==> src/rtl/pobieranie_rozkazu_if.sv <==
// Fetch-stage bundle: control from execute, the program ROM port, and the
// instruction register view that decode/execute consume.
interface pobieranie_rozkazu_if #(
    parameter int ADDR_WIDTH  = 8,
    parameter int DATA_WIDTH  = 16,
    parameter int STACK_DEPTH = 4
);
    localparam int DEPTH_W = $clog2(STACK_DEPTH + 1);

    // Handshake: there is no back-pressure on the output. instr is meaningful
    // only while instr_vld=1, and a redirect takes effect on the edge it is
    // sampled at. stall holds the whole stage but never masks a redirect.
    logic                  stall;
    logic                  jump_en;
    logic                  call_en;
    logic                  ret_en;
    logic [ADDR_WIDTH-1:0] target;
    logic [ADDR_WIDTH-1:0] rom_addr;
    logic [DATA_WIDTH-1:0] rom_data;
    logic [DATA_WIDTH-1:0] instr;
    logic [ADDR_WIDTH-1:0] instr_pc;
    logic                  instr_vld;
    logic [DEPTH_W-1:0]    stk_depth;
    logic                  stk_err;

    modport master (
        output stall, jump_en, call_en, ret_en, target, rom_data,
        input  rom_addr, instr, instr_pc, instr_vld, stk_depth, stk_err
    );

    modport slave (
        input  stall, jump_en, call_en, ret_en, target, rom_data,
        output rom_addr, instr, instr_pc, instr_vld, stk_depth, stk_err
    );
endinterface

==> src/rtl/pobieranie_rozkazu.sv <==
// Instruction fetch: PC, registered instruction, jump/call/return redirects
// and a small LIFO return-address stack with a sticky error flag.
module pobieranie_rozkazu #(
    parameter int ADDR_WIDTH  = 8,
    parameter int DATA_WIDTH  = 16,
    parameter int RESET_PC    = 0,
    parameter int STACK_DEPTH = 4
) (
    input  logic                   clk,
    input  logic                   rst,
    pobieranie_rozkazu_if.slave    bus
);
    localparam int DEPTH_W = $clog2(STACK_DEPTH + 1);
    localparam int PTR_W   = (STACK_DEPTH > 1) ? $clog2(STACK_DEPTH) : 1;

    localparam logic [ADDR_WIDTH-1:0] PC_RST = ADDR_WIDTH'(RESET_PC);
    localparam logic [DEPTH_W-1:0]    DEPTH_FULL = DEPTH_W'(STACK_DEPTH);

    logic [ADDR_WIDTH-1:0] pc_q, pc_d;
    logic [DATA_WIDTH-1:0] instr_q, instr_d;
    logic [ADDR_WIDTH-1:0] instr_pc_q, instr_pc_d;
    logic                  instr_vld_q, instr_vld_d;
    logic [DEPTH_W-1:0]    depth_q, depth_d;
    logic                  err_q, err_d;
    logic [ADDR_WIDTH-1:0] stk_q [STACK_DEPTH];
    logic [ADDR_WIDTH-1:0] stk_d [STACK_DEPTH];

    logic                  do_jump, do_call, try_ret, do_ret;
    logic                  stk_empty, stk_full;
    logic [PTR_W-1:0]      push_idx, pop_idx;
    logic [ADDR_WIDTH-1:0] pop_val;

    assign stk_empty = (depth_q == '0);
    assign stk_full  = (depth_q == DEPTH_FULL);
    assign push_idx  = PTR_W'(depth_q);
    assign pop_idx   = PTR_W'(depth_q - DEPTH_W'(1));
    assign pop_val   = stk_q[pop_idx];

    // Fixed priority jump > call > ret; a ret on an empty stack is not a redirect.
    assign do_jump = bus.jump_en;
    assign do_call = !bus.jump_en && bus.call_en;
    assign try_ret = !bus.jump_en && !bus.call_en && bus.ret_en;
    assign do_ret  = try_ret && !stk_empty;

    always_comb begin
        pc_d        = pc_q;
        instr_d     = instr_q;
        instr_pc_d  = instr_pc_q;
        instr_vld_d = instr_vld_q;
        depth_d     = depth_q;
        err_d       = err_q;
        for (int i = 0; i < STACK_DEPTH; i++) begin
            stk_d[i] = stk_q[i];
        end

        if (do_jump) begin
            pc_d        = bus.target;
            instr_vld_d = 1'b0;
        end else if (do_call) begin
            pc_d        = bus.target;
            instr_vld_d = 1'b0;
            if (stk_full) begin
                err_d = 1'b1;
            end else begin
                stk_d[push_idx] = instr_pc_q + ADDR_WIDTH'(1);
                depth_d         = depth_q + DEPTH_W'(1);
            end
        end else if (do_ret) begin
            pc_d        = pop_val;
            instr_vld_d = 1'b0;
            depth_d     = depth_q - DEPTH_W'(1);
        end else begin
            // Underflowing ret falls through to an ordinary fetch or stall.
            if (try_ret) begin
                err_d = 1'b1;
            end
            if (!bus.stall) begin
                instr_d     = bus.rom_data;
                instr_pc_d  = pc_q;
                instr_vld_d = 1'b1;
                pc_d        = pc_q + ADDR_WIDTH'(1);
            end
        end
    end

    always_ff @(posedge clk) begin
        if (rst) begin
            pc_q        <= PC_RST;
            instr_q     <= '0;
            instr_pc_q  <= '0;
            instr_vld_q <= 1'b0;
            depth_q     <= '0;
            err_q       <= 1'b0;
            for (int i = 0; i < STACK_DEPTH; i++) begin
                stk_q[i] <= '0;
            end
        end else begin
            pc_q        <= pc_d;
            instr_q     <= instr_d;
            instr_pc_q  <= instr_pc_d;
            instr_vld_q <= instr_vld_d;
            depth_q     <= depth_d;
            err_q       <= err_d;
            for (int i = 0; i < STACK_DEPTH; i++) begin
                stk_q[i] <= stk_d[i];
            end
        end
    end

    assign bus.rom_addr  = pc_q;
    assign bus.instr     = instr_q;
    assign bus.instr_pc  = instr_pc_q;
    assign bus.instr_vld = instr_vld_q;
    assign bus.stk_depth = depth_q;
    assign bus.stk_err   = err_q;
endmodule

==> src/flat_wrapper.sv <==
// flat-port wrapper written by rule: the top's interface ports become plain ports
module pobieranie_rozkazu_flat 
#(
    parameter int ADDR_WIDTH  = 8,
    parameter int DATA_WIDTH  = 16,
    parameter int RESET_PC    = 0,
    parameter int STACK_DEPTH = 4
)
  (clk, rst, bus_stall, bus_jump_en, bus_call_en, bus_ret_en, bus_target, bus_rom_data, bus_rom_addr, bus_instr, bus_instr_pc, bus_instr_vld, bus_stk_depth, bus_stk_err);
  pobieranie_rozkazu_if #(.ADDR_WIDTH(ADDR_WIDTH), .DATA_WIDTH(DATA_WIDTH), .STACK_DEPTH(STACK_DEPTH)) bus_i ();
  input  logic clk;
  input  logic rst;
  input wire logic [$bits(bus_i.stall)-1:0] bus_stall;
  input wire logic [$bits(bus_i.jump_en)-1:0] bus_jump_en;
  input wire logic [$bits(bus_i.call_en)-1:0] bus_call_en;
  input wire logic [$bits(bus_i.ret_en)-1:0] bus_ret_en;
  input wire logic [$bits(bus_i.target)-1:0] bus_target;
  input wire logic [$bits(bus_i.rom_data)-1:0] bus_rom_data;
  output wire logic [$bits(bus_i.rom_addr)-1:0] bus_rom_addr;
  output wire logic [$bits(bus_i.instr)-1:0] bus_instr;
  output wire logic [$bits(bus_i.instr_pc)-1:0] bus_instr_pc;
  output wire logic [$bits(bus_i.instr_vld)-1:0] bus_instr_vld;
  output wire logic [$bits(bus_i.stk_depth)-1:0] bus_stk_depth;
  output wire logic [$bits(bus_i.stk_err)-1:0] bus_stk_err;
  assign bus_i.stall = bus_stall;
  assign bus_i.jump_en = bus_jump_en;
  assign bus_i.call_en = bus_call_en;
  assign bus_i.ret_en = bus_ret_en;
  assign bus_i.target = bus_target;
  assign bus_i.rom_data = bus_rom_data;
  assign bus_rom_addr = bus_i.rom_addr;
  assign bus_instr = bus_i.instr;
  assign bus_instr_pc = bus_i.instr_pc;
  assign bus_instr_vld = bus_i.instr_vld;
  assign bus_stk_depth = bus_i.stk_depth;
  assign bus_stk_err = bus_i.stk_err;
  pobieranie_rozkazu #(.ADDR_WIDTH(ADDR_WIDTH), .DATA_WIDTH(DATA_WIDTH), .RESET_PC(RESET_PC), .STACK_DEPTH(STACK_DEPTH)) u_core (.clk(clk), .rst(rst), .bus(bus_i));
endmodule
==> config.mk <==
export PLATFORM = asap7
export DESIGN_NAME = pobieranie_rozkazu_flat
export DESIGN_NICKNAME = d
export VERILOG_FILES = /design/src/rtl/pobieranie_rozkazu_if.sv /design/src/rtl/pobieranie_rozkazu.sv /design/src/flat_wrapper.sv
export SDC_FILE = /design/constraint.sdc
export NUM_CORES = 1
export LEC_CHECK = 0
export BUFFER_PORTS_ARGS = -buffer_cell BUFx2_ASAP7_75t_R
export CAP_MARGIN = 20
export CORE_MARGIN = 2
export CORE_UTILIZATION = 46
export CORNER = BC
export CTS_CLUSTER_SIZE = 28
export DETAILED_ROUTE_END_ITERATION = 10
export PLACE_DENSITY = 0.69
export SLEW_MARGIN = 20
export SYNTH_ARGS = -nofsm -noshare
export SYNTH_HDL_FRONTEND = slang
export SYNTH_SLANG_ARGS = --single-unit
==> constraint.sdc <==
# times in ps, capacitances in fF
create_clock -name clk -period 240 [get_ports clk]
set_input_delay 12 -clock clk [delete_from_list [all_inputs] [get_ports clk]]
set_output_delay 12 -clock clk [all_outputs]
set_load 1 [all_outputs]
==> metrics.md, run 1 <==
| Metric | Value |
|---|---|
| First DRT Iteration DRCs | 118 |
| Cell internal pwr | 0.000660 W |
| Top Ports | 67 |
| Routability cong. | 0.577 |
| Post-synth top area share | around two fifths |
| Crit-path max cell delay | approximately 62 ps |
| Initial Util | 47.4% |
| Setup crit end kind | flop |
| Total GRT Usage | 6.37% |
| CTS tree | done |
| Vias/cell | 6.99 |
| Largest net degree at the start of global routing | 32 |
| Tmin final | between 200 and 250 ps |
| Num Clock Sinks | 69 |
| WS Path Type | flop to flop |
| Switching share of power | 29.1% |
| First drt pass iteration count | 4 |
| Cell variety after synth | 32 |
| CP delay by family, top | compound AO/OA/AOI/OAI gates |
| Root buffer cell | BUFx2 |
| Post-synth top area cell | DFFHQNx1 |
| N_diodes | 0 |
| Placed inst area | 55.4 sq um |
| Post-CTS setup buffers | 0 |
| Longest Clk Path Bufs | 2 |
| R2R Setup Slk | between 30 and 40 ps |
| Req. time, crit path | around 290 ps |
| Net Count, Synth | 430 |
| Relative slew slack | 65.5% |
| Startpoint types | flop |
| Commonest cells post-synth | OA211x2 (70), DFFHQNx1 (69), INVx1 (56) |
| Setup TNS | 0 ps |
| Synth Cell Area | 50.6 sq um |
| Avg Inst Size Synth | 0.127 sq um |
| Final Cell Area | ~60 sq um |
| RSZ-0062 raised after global routing | no |
| Core area | 107 sq um |
| Nets | 506 |
| Total Wirelength | 1130 um |
| Hold Fails Final Rpt | 0 |
| Worst-margin pin slew | between 100 and 150 ps |
| Max Cap Viol | 0 |
| Cts hold-fix bufs | 19 |
| Clock power frac | 28.7% |
| Final setup viols | 0 |
| Total power | 0.000931 W |
| Global-route wire length before repair | approximately 1800 um |
| Synthesized instance count | 400 |
| Area growth from synthesis to layout | 15.7% |
| Worst Skew | 4.90 ps |
| H-Tree Depth | 3 |
| Fmax | 4870 MHz |
| Sw Pwr | 0.000271 W |
| Die Area | 210 sq um |
| DR vias | 3895 |
| HPWL Detailed | 819 um |
| Area contributors post-synth | DFFHQNx1 (40%), OA211x2 (16%), NAND2x1 (7.6%) |
| CTS Buf Count | 9 |
| Wire per inst | 2.03 um |
| Slew Viols, Final | 0 |
| Hold slack | 3.18 ps |
| Cts repair resizes | 0 |
| Flops & latches, synth | between 60 and 70 |
| Max FO, Critical Path | 31 |
| Post-synth ARST share | 0% |
| Fraction of layout cells with a size suffix above 1 | 47.8% |
| Worst EP arrival | between 200 and 300 ps |
| GRT Residual Overflow | 0 |
| Port-buffer cells | 66 |
| CP most frequent cell | OA211x2 |
| CP max-delay cell | DFFHQNx1 |
| Leakage | 37.7 nW |
| Sequential area share after synthesis | 39.7% |
| Vias in the first global route | 3433 |
| Detail Route Antenna Nets | 0 |
| Post-synth top flop | DFFHQNx1 |
| Outcome | complete, no violations |
| Comb pwr share | 19.7% |
| FP Rows | 38 |
| Worst path bufs/invs | 1 |
| Peak supply drop | 7.52 mV |
| Worst Hold Class | input port to flop |
| Skew-Pair Late Insertion Delay | slightly below 50 ps |
| Synthesis warning total | 1 |
| Pwr Density | 15900 nW/um^2 |
| Die width | 14.5 um |
| Crit share post-route | a little under nine tenths |
| DRC viols | 0 |
| Count leader, synth | OA211x2 |
| Flop pwr share | 51.6% |
| Clock Pin Slew Worst Setup and Hold Paths | 27 ps |
| DIE HEIGHT | 14.5 um |
| CP Cell Sequence | BUFx6f -> NAND2x1 -> OA211x2 -> AO21x1 -> AO222x2 -> OA211x2 |
tightest hold or removal path, delay by kind of cell:
kind / cells / cell delay [ps]
AO/OA/AOI/OAI: 3 / 41
buffers and inverters: 1 / 11
sequential cells by signal, indices dropped and copies added (netlist names):
register and flops:
u_core.stk_q 32, u_core.bus.instr 16, u_core.bus.instr_pc 8, u_core.bus.rom_addr 8, u_core.bus.stk_depth 3, u_core.bus.instr_vld 1
u_core.bus.stk_err 1
cells by family after synthesis:
group / count (synthesis) / synth area share, %
xor+xnor: 11 / 3.51
flops: 69 / 39.7
buf+inv: 89 / 10.6
compound gates: 123 / 27.1
simple gates: 108 / 19.0
cells in the final DEF, fill, tap and decap left out, types with 2 or more instances in the layout:
cell,n
AND2x2,5
AND3x1,5
AO21x1,14
AO32x1,5
BUFx2,100
BUFx3,4
DFFHQNx1,69
INVx1,56
INVx3,5
NAND2x1,44
NOR2x1,7
OA211x2,70
OA21x2,22
OAI21x1,7
OR2x2,5
OR3x1,35
OR4x1,2
OR5x1,2
XNOR2x2,9
path summary, 6_finish.rpt:
kind	startpoint	to	cells past startpoint
setup / recovery	u_core.bus.stk_depth[0]	u_core.bus.rom_addr[1]	6
hold reg to reg	u_core.stk_q[2][6]	u_core.stk_q[2][6]	2
setup reg to reg	u_core.bus.stk_depth[0]	u_core.bus.rom_addr[1]	6
hold / removal	bus_target[7]	u_core.bus.rom_addr[7]	4
stage by stage:
stage / util, % / std cells / setup slack, ps
final: 54.8 / 557 / 34.8
after CTS: 54.4 / 551 / 41.0
after detailed placement: 51.8 / 516 / 37.3
after global routing: 54.8 / 557 / 32.0
after floorplan: - / 400 / 60.1
after global placement: 51.8 / 516 / 39.3
power by group through the flow:
stage / registers, W / clock network, W / logic (W)
2_1_floorplan: 0.000494 / 0 / 0.000145
3_3_place_gp: 0.000497 / 0 / 0.000174
3_5_place_dp: 0.000497 / 0 / 0.000174
4_1_cts: 0.000480 / 0.000271 / 0.000182
5_1_grt: 0.000482 / 0.000285 / 0.000193
6_report: 0.000480 / 0.000268 / 0.000183
cell type report:
class                           instances  area, sq um
Fill cell                             587         48.3
Clock inverter                          5        0.394
Multi-Input combinational cell        242         25.2
Sequential cell                        69         20.1
Tap cell                               76         2.22
Inverter                               58         2.58
Clock buffer                           11         1.01
Timing Repair Buffer                   96         7.13
per-layer routing:
metal  track usage [%]  wire (um)
M2                14.5        434
M3                11.7        510
M4                2.04        105
M5                3.02         78
M6                   0          0
M7                   0          0
Note: power is estimated with default switching activity, not from simulation.
==> inputs of run 2 (changes only) <==
--- a/config.mk
+++ b/config.mk
@@ -13,6 +13,7 @@
 export CTS_CLUSTER_SIZE = 28
 export DETAILED_ROUTE_END_ITERATION = 10
 export PLACE_DENSITY = 0.69
+export REMOVE_ABC_BUFFERS = 1
 export SLEW_MARGIN = 20
 export SYNTH_ARGS = -nofsm -noshare
 export SYNTH_HDL_FRONTEND = slang
==> run 2 against run 1 <==
Effect of this change:
- critical path depth shrank 2
- first-iteration DRC count shrank 25%
- largest power group unchanged
- cell count increased by 0.36%
- flip-flop and latch count stayed put
- die area is the same
==> metrics.md, run 2 (synthesis results as in run 1) <==
| Metric | Value |
|---|---|
| Placed inst area | 55.9 sq um (+0.90%) |
| Setup crit start | u_core.bus.stk_depth[1] |
| Max FFs per register | 32 (unchanged) |
| Final Cell Area | 58.8 sq um (+0.30%) |
| HPWL Detailed | 823 um (+0.51%) |
| CTS tree | done |
| Most frequent cells in the layout | BUFx2 (98), OA211x2 (70), DFFHQNx1 (69) |
| CP Capture Point | u_core.bus.instr_pc[1] |
| Wire per inst | 2.00 um (-1.1%) |
| Fmax | 4900 MHz (+0.51%) |
| RSZ-0062 raised after global routing | no |
| R2R Setup Slk | 36 ps (about the same) |
| Flop pwr share | 52.4% (+0.8 points) |
| Cell internal pwr | 0.000651 W (-1.3%) |
| GRT Residual Overflow | 0 (unchanged) |
| Total GRT Usage | 6.28% (-0.091 points) |
| Setup crit end kind | flop |
| Hold path start | rst |
| N_diodes | 0 (unchanged) |
| Startpoint types | flop |
| Skew-Pair Late Insertion Delay | 47 ps (about the same) |
| Initial Util | 47.4% (unchanged) |
| Port-buffer cells | 66 (unchanged) |
| Largest Register | u_core.stk_q |
| Layout Cells excl Fill | 559 (+0.36%) |
| Hold Fails Final Rpt | 0 (unchanged) |
| H-Tree Depth | 3 (unchanged) |
| Fraction of layout cells with a size suffix above 1 | 48.0% (+0.22 points) |
| Outcome | complete, no violations |
| First drt pass iteration count | 4 (unchanged) |
| Global-route wire length before repair | 1730 um (-1.4%) |
| Crit-path max cell delay | 66 ps (+4 ps) |
| Core area | 107 sq um (unchanged) |
| Largest net degree at the start of global routing | 36 (+13%) |
| Post-CTS setup buffers | 0 (unchanged) |
| Routability cong. | 0.554 (-4.1%) |
| Vias/cell | 7.02 (+0.41%) |
| Commonest non-fill, non-tap cell in the layout | BUFx2 |
| Worst r2r src | u_core.bus.stk_depth[1] |
| Nets | 508 (+0.40%) |
| Sw Pwr | 0.000263 W (-3.0%) |
| Vias in the first global route | 3381 (-1.5%) |
| Die width | 14.5 um (unchanged) |
| Placed insts | 521 (+0.97%) |
| First DRT Iteration DRCs | 88 (-25%) |
| # fillers | 582 (-0.85%) |
| CP Cell Sequence | AND3x2 -> OA21x2 -> AND2x2 -> OA211x2 |
| Root buffer cell | BUFx2 |
| Worst-margin pin slew | 100 ps (-9.99 ps) |
| Max Cap Viol | 0 (unchanged) |
| Area of the multi-input gates | 25.2 sq um (unchanged) |
| FP Rows | 38 (unchanged) |
| Final setup viols | 0 (unchanged) |
| Worst Skew | 4.01 ps (-0.893 ps) |
| R2r endpoint | u_core.bus.instr_pc[1] |
| Worst EP arrival | 243 ps (-8 ps) |
| DRC viols | 0 (unchanged) |
| Req. time, crit path | 279 ps (-7 ps) |
| FF-to-FF path depth | 4 (-2) |
| Tmin final | 204 ps (-1.04 ps) |
| Clock Pin Slew Worst Setup and Hold Paths | 25 ps (about the same) |
| Comb pwr share | 20.2% (+0.5 points) |
| CP max-delay cell | DFFHQNx1 |
| Crit share post-route | 85.1% (-0.43 points) |
| Area growth from synthesis to layout | 16.1% |
| Relative slew slack | 68.6% (+3.1 points) |
| Clock power frac | 27.4% (-1.3 points) |
| Detail Route Antenna Nets | 0 (unchanged) |
| WS Path Type | flop to flop |
| Pwr Density | 15600 nW/um^2 (-2.1%) |
| Num Clock Sinks | 69 (unchanged) |
| Total Wirelength | 1120 um (-0.71%) |
| DIE HEIGHT | 14.5 um (unchanged) |
| Slew Viols, Final | 0 (unchanged) |
| DR vias | 3925 (+0.77%) |
| Worst Hold Class | input port to flop |
| Switching share of power | 28.7% (-0.35 points) |
| Longest Clk Path Bufs | 2 (unchanged) |
| CTS Buf Count | 9 (unchanged) |
| Max FO, Critical Path | 24 (-23%) |
| Top Ports | 67 (unchanged) |
| Peak supply drop | 6.39 mV (-15%) |
| Register Area | 20.1 sq um (unchanged) |
| Die Area | 210 sq um (unchanged) |
| Leakage | 38.2 nW (+1.3%) |
[run 2: changes by cell type in the layout (fill, tap and decap cells not counted)]
cell / before / now
BUFx4f: 1 / 3
BUFx12: 1 / 0
BUFx3: 4 / 8
BUFx2: 100 / 98
INVx3: 5 / 4
INVx5: 1 / 0
BUFx6f: 1 / 2
[run 2: power groups by stage]
stage	clock (W)	combinational, W	sequential [W]
floorplan	0	0.000121	0.000501
global placement	0	0.000176	0.000496
detailed placement	0	0.000177	0.000496
CTS	0.000252	0.000181	0.000479
global route	0.000265	0.000194	0.000481
finish	0.000250	0.000185	0.000479
[run 2: metal layers]
metal  routed length, um  part of all wire, %  vias to the layer above  global-route usage (%)
M7                     0                    0                        -                       0
M1                     -                    -                     1535                       -
M4                    87                  7.8                       57                    1.94
M6                     0                    0                        0                       0
M2                   432                   39                     2112                    14.1
M5                    67                  6.0                        0                    2.37
M3                   533                   48                      221                    12.2
[run 2: worst max-delay path: cells and delay by family, from the launching register on]
kind,cells,cell delay [ps]
AO/OA/AOI/OAI,2,53
AND/OR/NAND/NOR,2,72
flip-flops,1,66
[run 2: stage by stage]
stage               utilization, %  TNS [ps]  power (W)  hold WS, ps  setup slack [ps]
floorplan                        -      -732   0.000622         8.32             -31.8
global placement              52.2         0   0.000673         38.2              38.8
detailed placement            52.2         0   0.000674         38.2              36.3
CTS                           54.0         0   0.000912       0.0765              38.1
global route                  55.0         0   0.000940       0.0922              31.0
finish                        55.0         0   0.000914         1.97              35.8
[run 2: worst min-delay path by stage]
stage,slack [ps],to,cells after the start
5_1_grt,0.09,u_core.stk_q[3][6],4
2_1_floorplan,8,u_core.stk_q[1][7],1
3_5_place_dp,38,u_core.stk_q[2][7],2
4_1_cts,0.08,u_core.bus.instr[1],3
6_report,2,u_core.stk_q[3][6],4
3_3_place_gp,38,u_core.stk_q[2][7],2
[run 2: final cells by class]
type,count,share of cell area (%)
multi-input combinational,242,42.8
sequential,69,34.2
timing repair buffer,98,12.6
inverter,58,4.39
tap,76,3.77
clock buffer,13,1.84
clock inverter,3,0.372
[run 2: what timing repair did]
action,4_1_cts,5_1_grt
hold endpoints to repair,13,14
hold buffers,8,14
gates resized for setup,0,0
setup endpoints to repair,0,0
==> inputs of run 3 (changes only) <==
--- a/config.mk
+++ b/config.mk
@@ -5,6 +5,7 @@
 export SDC_FILE = /design/constraint.sdc
 export NUM_CORES = 1
 export LEC_CHECK = 0
+export ABC_AREA = 0
 export BUFFER_PORTS_ARGS = -buffer_cell BUFx2_ASAP7_75t_R
 export CAP_MARGIN = 20
 export CORE_MARGIN = 2
==> constraint.sdc (replaced) <==
# times in ps, capacitances in fF
create_clock -name clk -period 207 [get_ports clk]
set_input_delay 10.35 -clock clk [delete_from_list [all_inputs] [get_ports clk]]
set_output_delay 10.35 -clock clk [all_outputs]
set_load 1 [all_outputs]
==> run 3 against run 2 <==
Effect of this change:
- worst hold slack improved by 2.4 ps
- fmax increased by 4.0%
- die area did not move
- non-clock buffer count increased by 10
- worst setup slack got worse by 25 ps
- first-iteration DRC count increased by 24%
- clock-buffer cell count stayed put
- routed wire length up 1.5%
- register-to-register slack got worse by 25 ps
- global-route usage is 0.11 points higher
- core utilization grew 1.0 points
- sequential power is 16% higher
==> metrics.md, run 3 (synthesis results as in run 1) <==
| Metric | Value |
|---|---|
| Max FFs per register | 32 (unchanged) |
| Post-Place Worst Slack | 13.4 ps (-22.8 ps) |
| Skew-Pair Late Insertion Delay | 46 ps (about the same) |
| FP Rows | 38 (unchanged) |
| Vias in the first global route | 3612 (+6.8%) |
| Wire per inst | 2.00 um (-0.27%) |
| Fmax | 5090 MHz (+4.0%) |
| First drt pass iteration count | 4 (unchanged) |
| WS Path Type | flop to flop |
| Req. time, crit path | 245 ps (-34 ps) |
| RSZ-0062 raised after global routing | no |
| Worst EP arrival | 234 ps (-9 ps) |
| Layout Cells excl Fill | 569 (+1.8%) |
| Core area | 107 sq um (unchanged) |
| DRC viols | 0 (unchanged) |
| Worst Skew | 3.64 ps (-0.365 ps) |
| Hold path start | bus_target[0] |
| Max FO, Critical Path | 24 (unchanged) |
| Num Clock Sinks | 69 (unchanged) |
| Longest Clk Path Bufs | 2 (unchanged) |
| Total power | 0.00108 W (+18%) |
| Initial Util | 47.4% (unchanged) |
| Setup crit end kind | flop |
| Outcome | complete, no violations |
| Peak supply drop | 8.07 mV (+26%) |
| HPWL Detailed | 833 um (+1.2%) |
| Worst-margin pin slew | 64.3 ps (-36.1 ps) |
| Slew Viols, Final | 0 (unchanged) |
| Pwr Density | 18100 nW/um^2 (+16%) |
| Clock Pin Slew Worst Setup and Hold Paths | 25 ps (about the same) |
| Most frequent cells in the layout | BUFx2 (103), OA211x2 (70), DFFHQNx1 (69) |
| Tmin final | 196 ps (-7.84 ps) |
| Nets | 518 (+2.0%) |
| Commonest non-fill, non-tap cell in the layout | BUFx2 |
| Setup crit start | u_core.bus.stk_depth[2] |
| Top Ports | 67 (unchanged) |
| Vias/cell | 6.99 (-0.46%) |
| First DRT Iteration DRCs | 109 (+24%) |
| Startpoint types | flop |
| DR vias | 3977 (+1.3%) |
| Relative slew slack | 79.9% (+11 points) |
| CTS tree | done |
| Crit share post-route | 94.8% (+9.8 points) |
| Largest Register | u_core.stk_q |
| Hold Fails Final Rpt | 0 (unchanged) |
| # fillers | 570 (-2.1%) |
| Root buffer cell | BUFx2 |
| Placed insts | 527 (+1.2%) |
| Final setup viols | 0 (unchanged) |
| Max Cap Viol | 0 (unchanged) |
| Worst r2r src | u_core.bus.stk_depth[2] |
| Worst Hold Class | input port to flop |
| Cts repair resizes | 0 (unchanged) |
| Total Wirelength | 1140 um (+1.5%) |
| Total GRT Usage | 6.39% (+0.11 points) |
| Detail Route Antenna Nets | 0 (unchanged) |
| Die Area | 210 sq um (unchanged) |
| Area growth from synthesis to layout | 18.2% |
| GRT Residual Overflow | 0 (unchanged) |
| Leakage | 39.5 nW (+3.4%) |
| Largest net degree at the start of global routing | 30 (-17%) |
| Global-route wire length before repair | 1780 um (+2.9%) |
| CTS Buf Count | 9 (unchanged) |
| DIE HEIGHT | 14.5 um (unchanged) |
| Routability cong. | 0.549 (-0.83%) |
| Fraction of layout cells with a size suffix above 1 | 49.1% (+1.1 points) |
| Final setup margin | 10.7 ps (-25.2 ps) |
| Die width | 14.5 um (unchanged) |
| N_diodes | 0 (unchanged) |
| Port-buffer cells | 66 (unchanged) |
| H-Tree Depth | 3 (unchanged) |
==> run 3: cell type report <==
| cell class | instances | area [sq um] | area share, % |
|---|---|---|---|
| inverters | 58 | 2.58 | 4.31 |
| clock buffers | 13 | 1.15 | 1.92 |
| repair buffers | 108 | 8.40 | 14.0 |
| clock inverters | 3 | 0.219 | 0.365 |
| flip-flops and latches | 69 | 20.1 | 33.6 |
| well taps | 76 | 2.22 | 3.70 |
| multi-input cells | 242 | 25.2 | 42.0 |
==> run 3: per-layer routing <==
| metal | track usage (%) | up-vias | wire length [um] |
|---|---|---|---|
| M1 | - | 1555 | - |
| M2 | 14.5 | 2108 | 423 |
| M3 | 12.3 | 256 | 540 |
| M4 | 1.94 | 58 | 109 |
| M5 | 2.43 | 0 | 63 |
| M6 | 0 | 0 | 0 |
| M7 | 0 | - | 0 |
==> run 3: metrics by stage <==
stage	utilization [%]	hold WS, ps	cell area [sq um]	TNS, ps
after global placement	52.9	36.8	56.6	0
after floorplan	-	6.67	47.9	-2939
after detailed placement	52.9	37.5	56.6	0
final	56.0	4.33	59.8	0
after global routing	56.0	2.76	59.8	0
after CTS	55.5	0.0797	59.3	0
==> run 3: timing repair <==
action	in CTS	in global routing
hold buffers	19	7
hold endpoints to repair	24	8
setup buffers	0	0
==> run 3: where the power goes <==
group	total (W)	switching, W	internal, W
clock	0.000304	0.000182	0.000122
sequential	0.000555	0.0000182	0.000537
combinational	0.000223	0.000105	0.000118
==> run 3: worst paths after layout <==
kind                                               end  cells past startpoint  slack, ps
worst max register to register  u_core.bus.instr_pc[1]                      4         11
worst min register to register      u_core.stk_q[3][6]                      2         47
worst max-delay path            u_core.bus.instr_pc[1]                      4         11
worst min-delay path            u_core.bus.rom_addr[0]                      3          4
==> run 3: critical path, cell delays in order (launching register included) <==
cell	delay, ps
DFFHQNx1	56
AND3x2	31
OA21x2	24
AND2x2	39
OA211x2	29
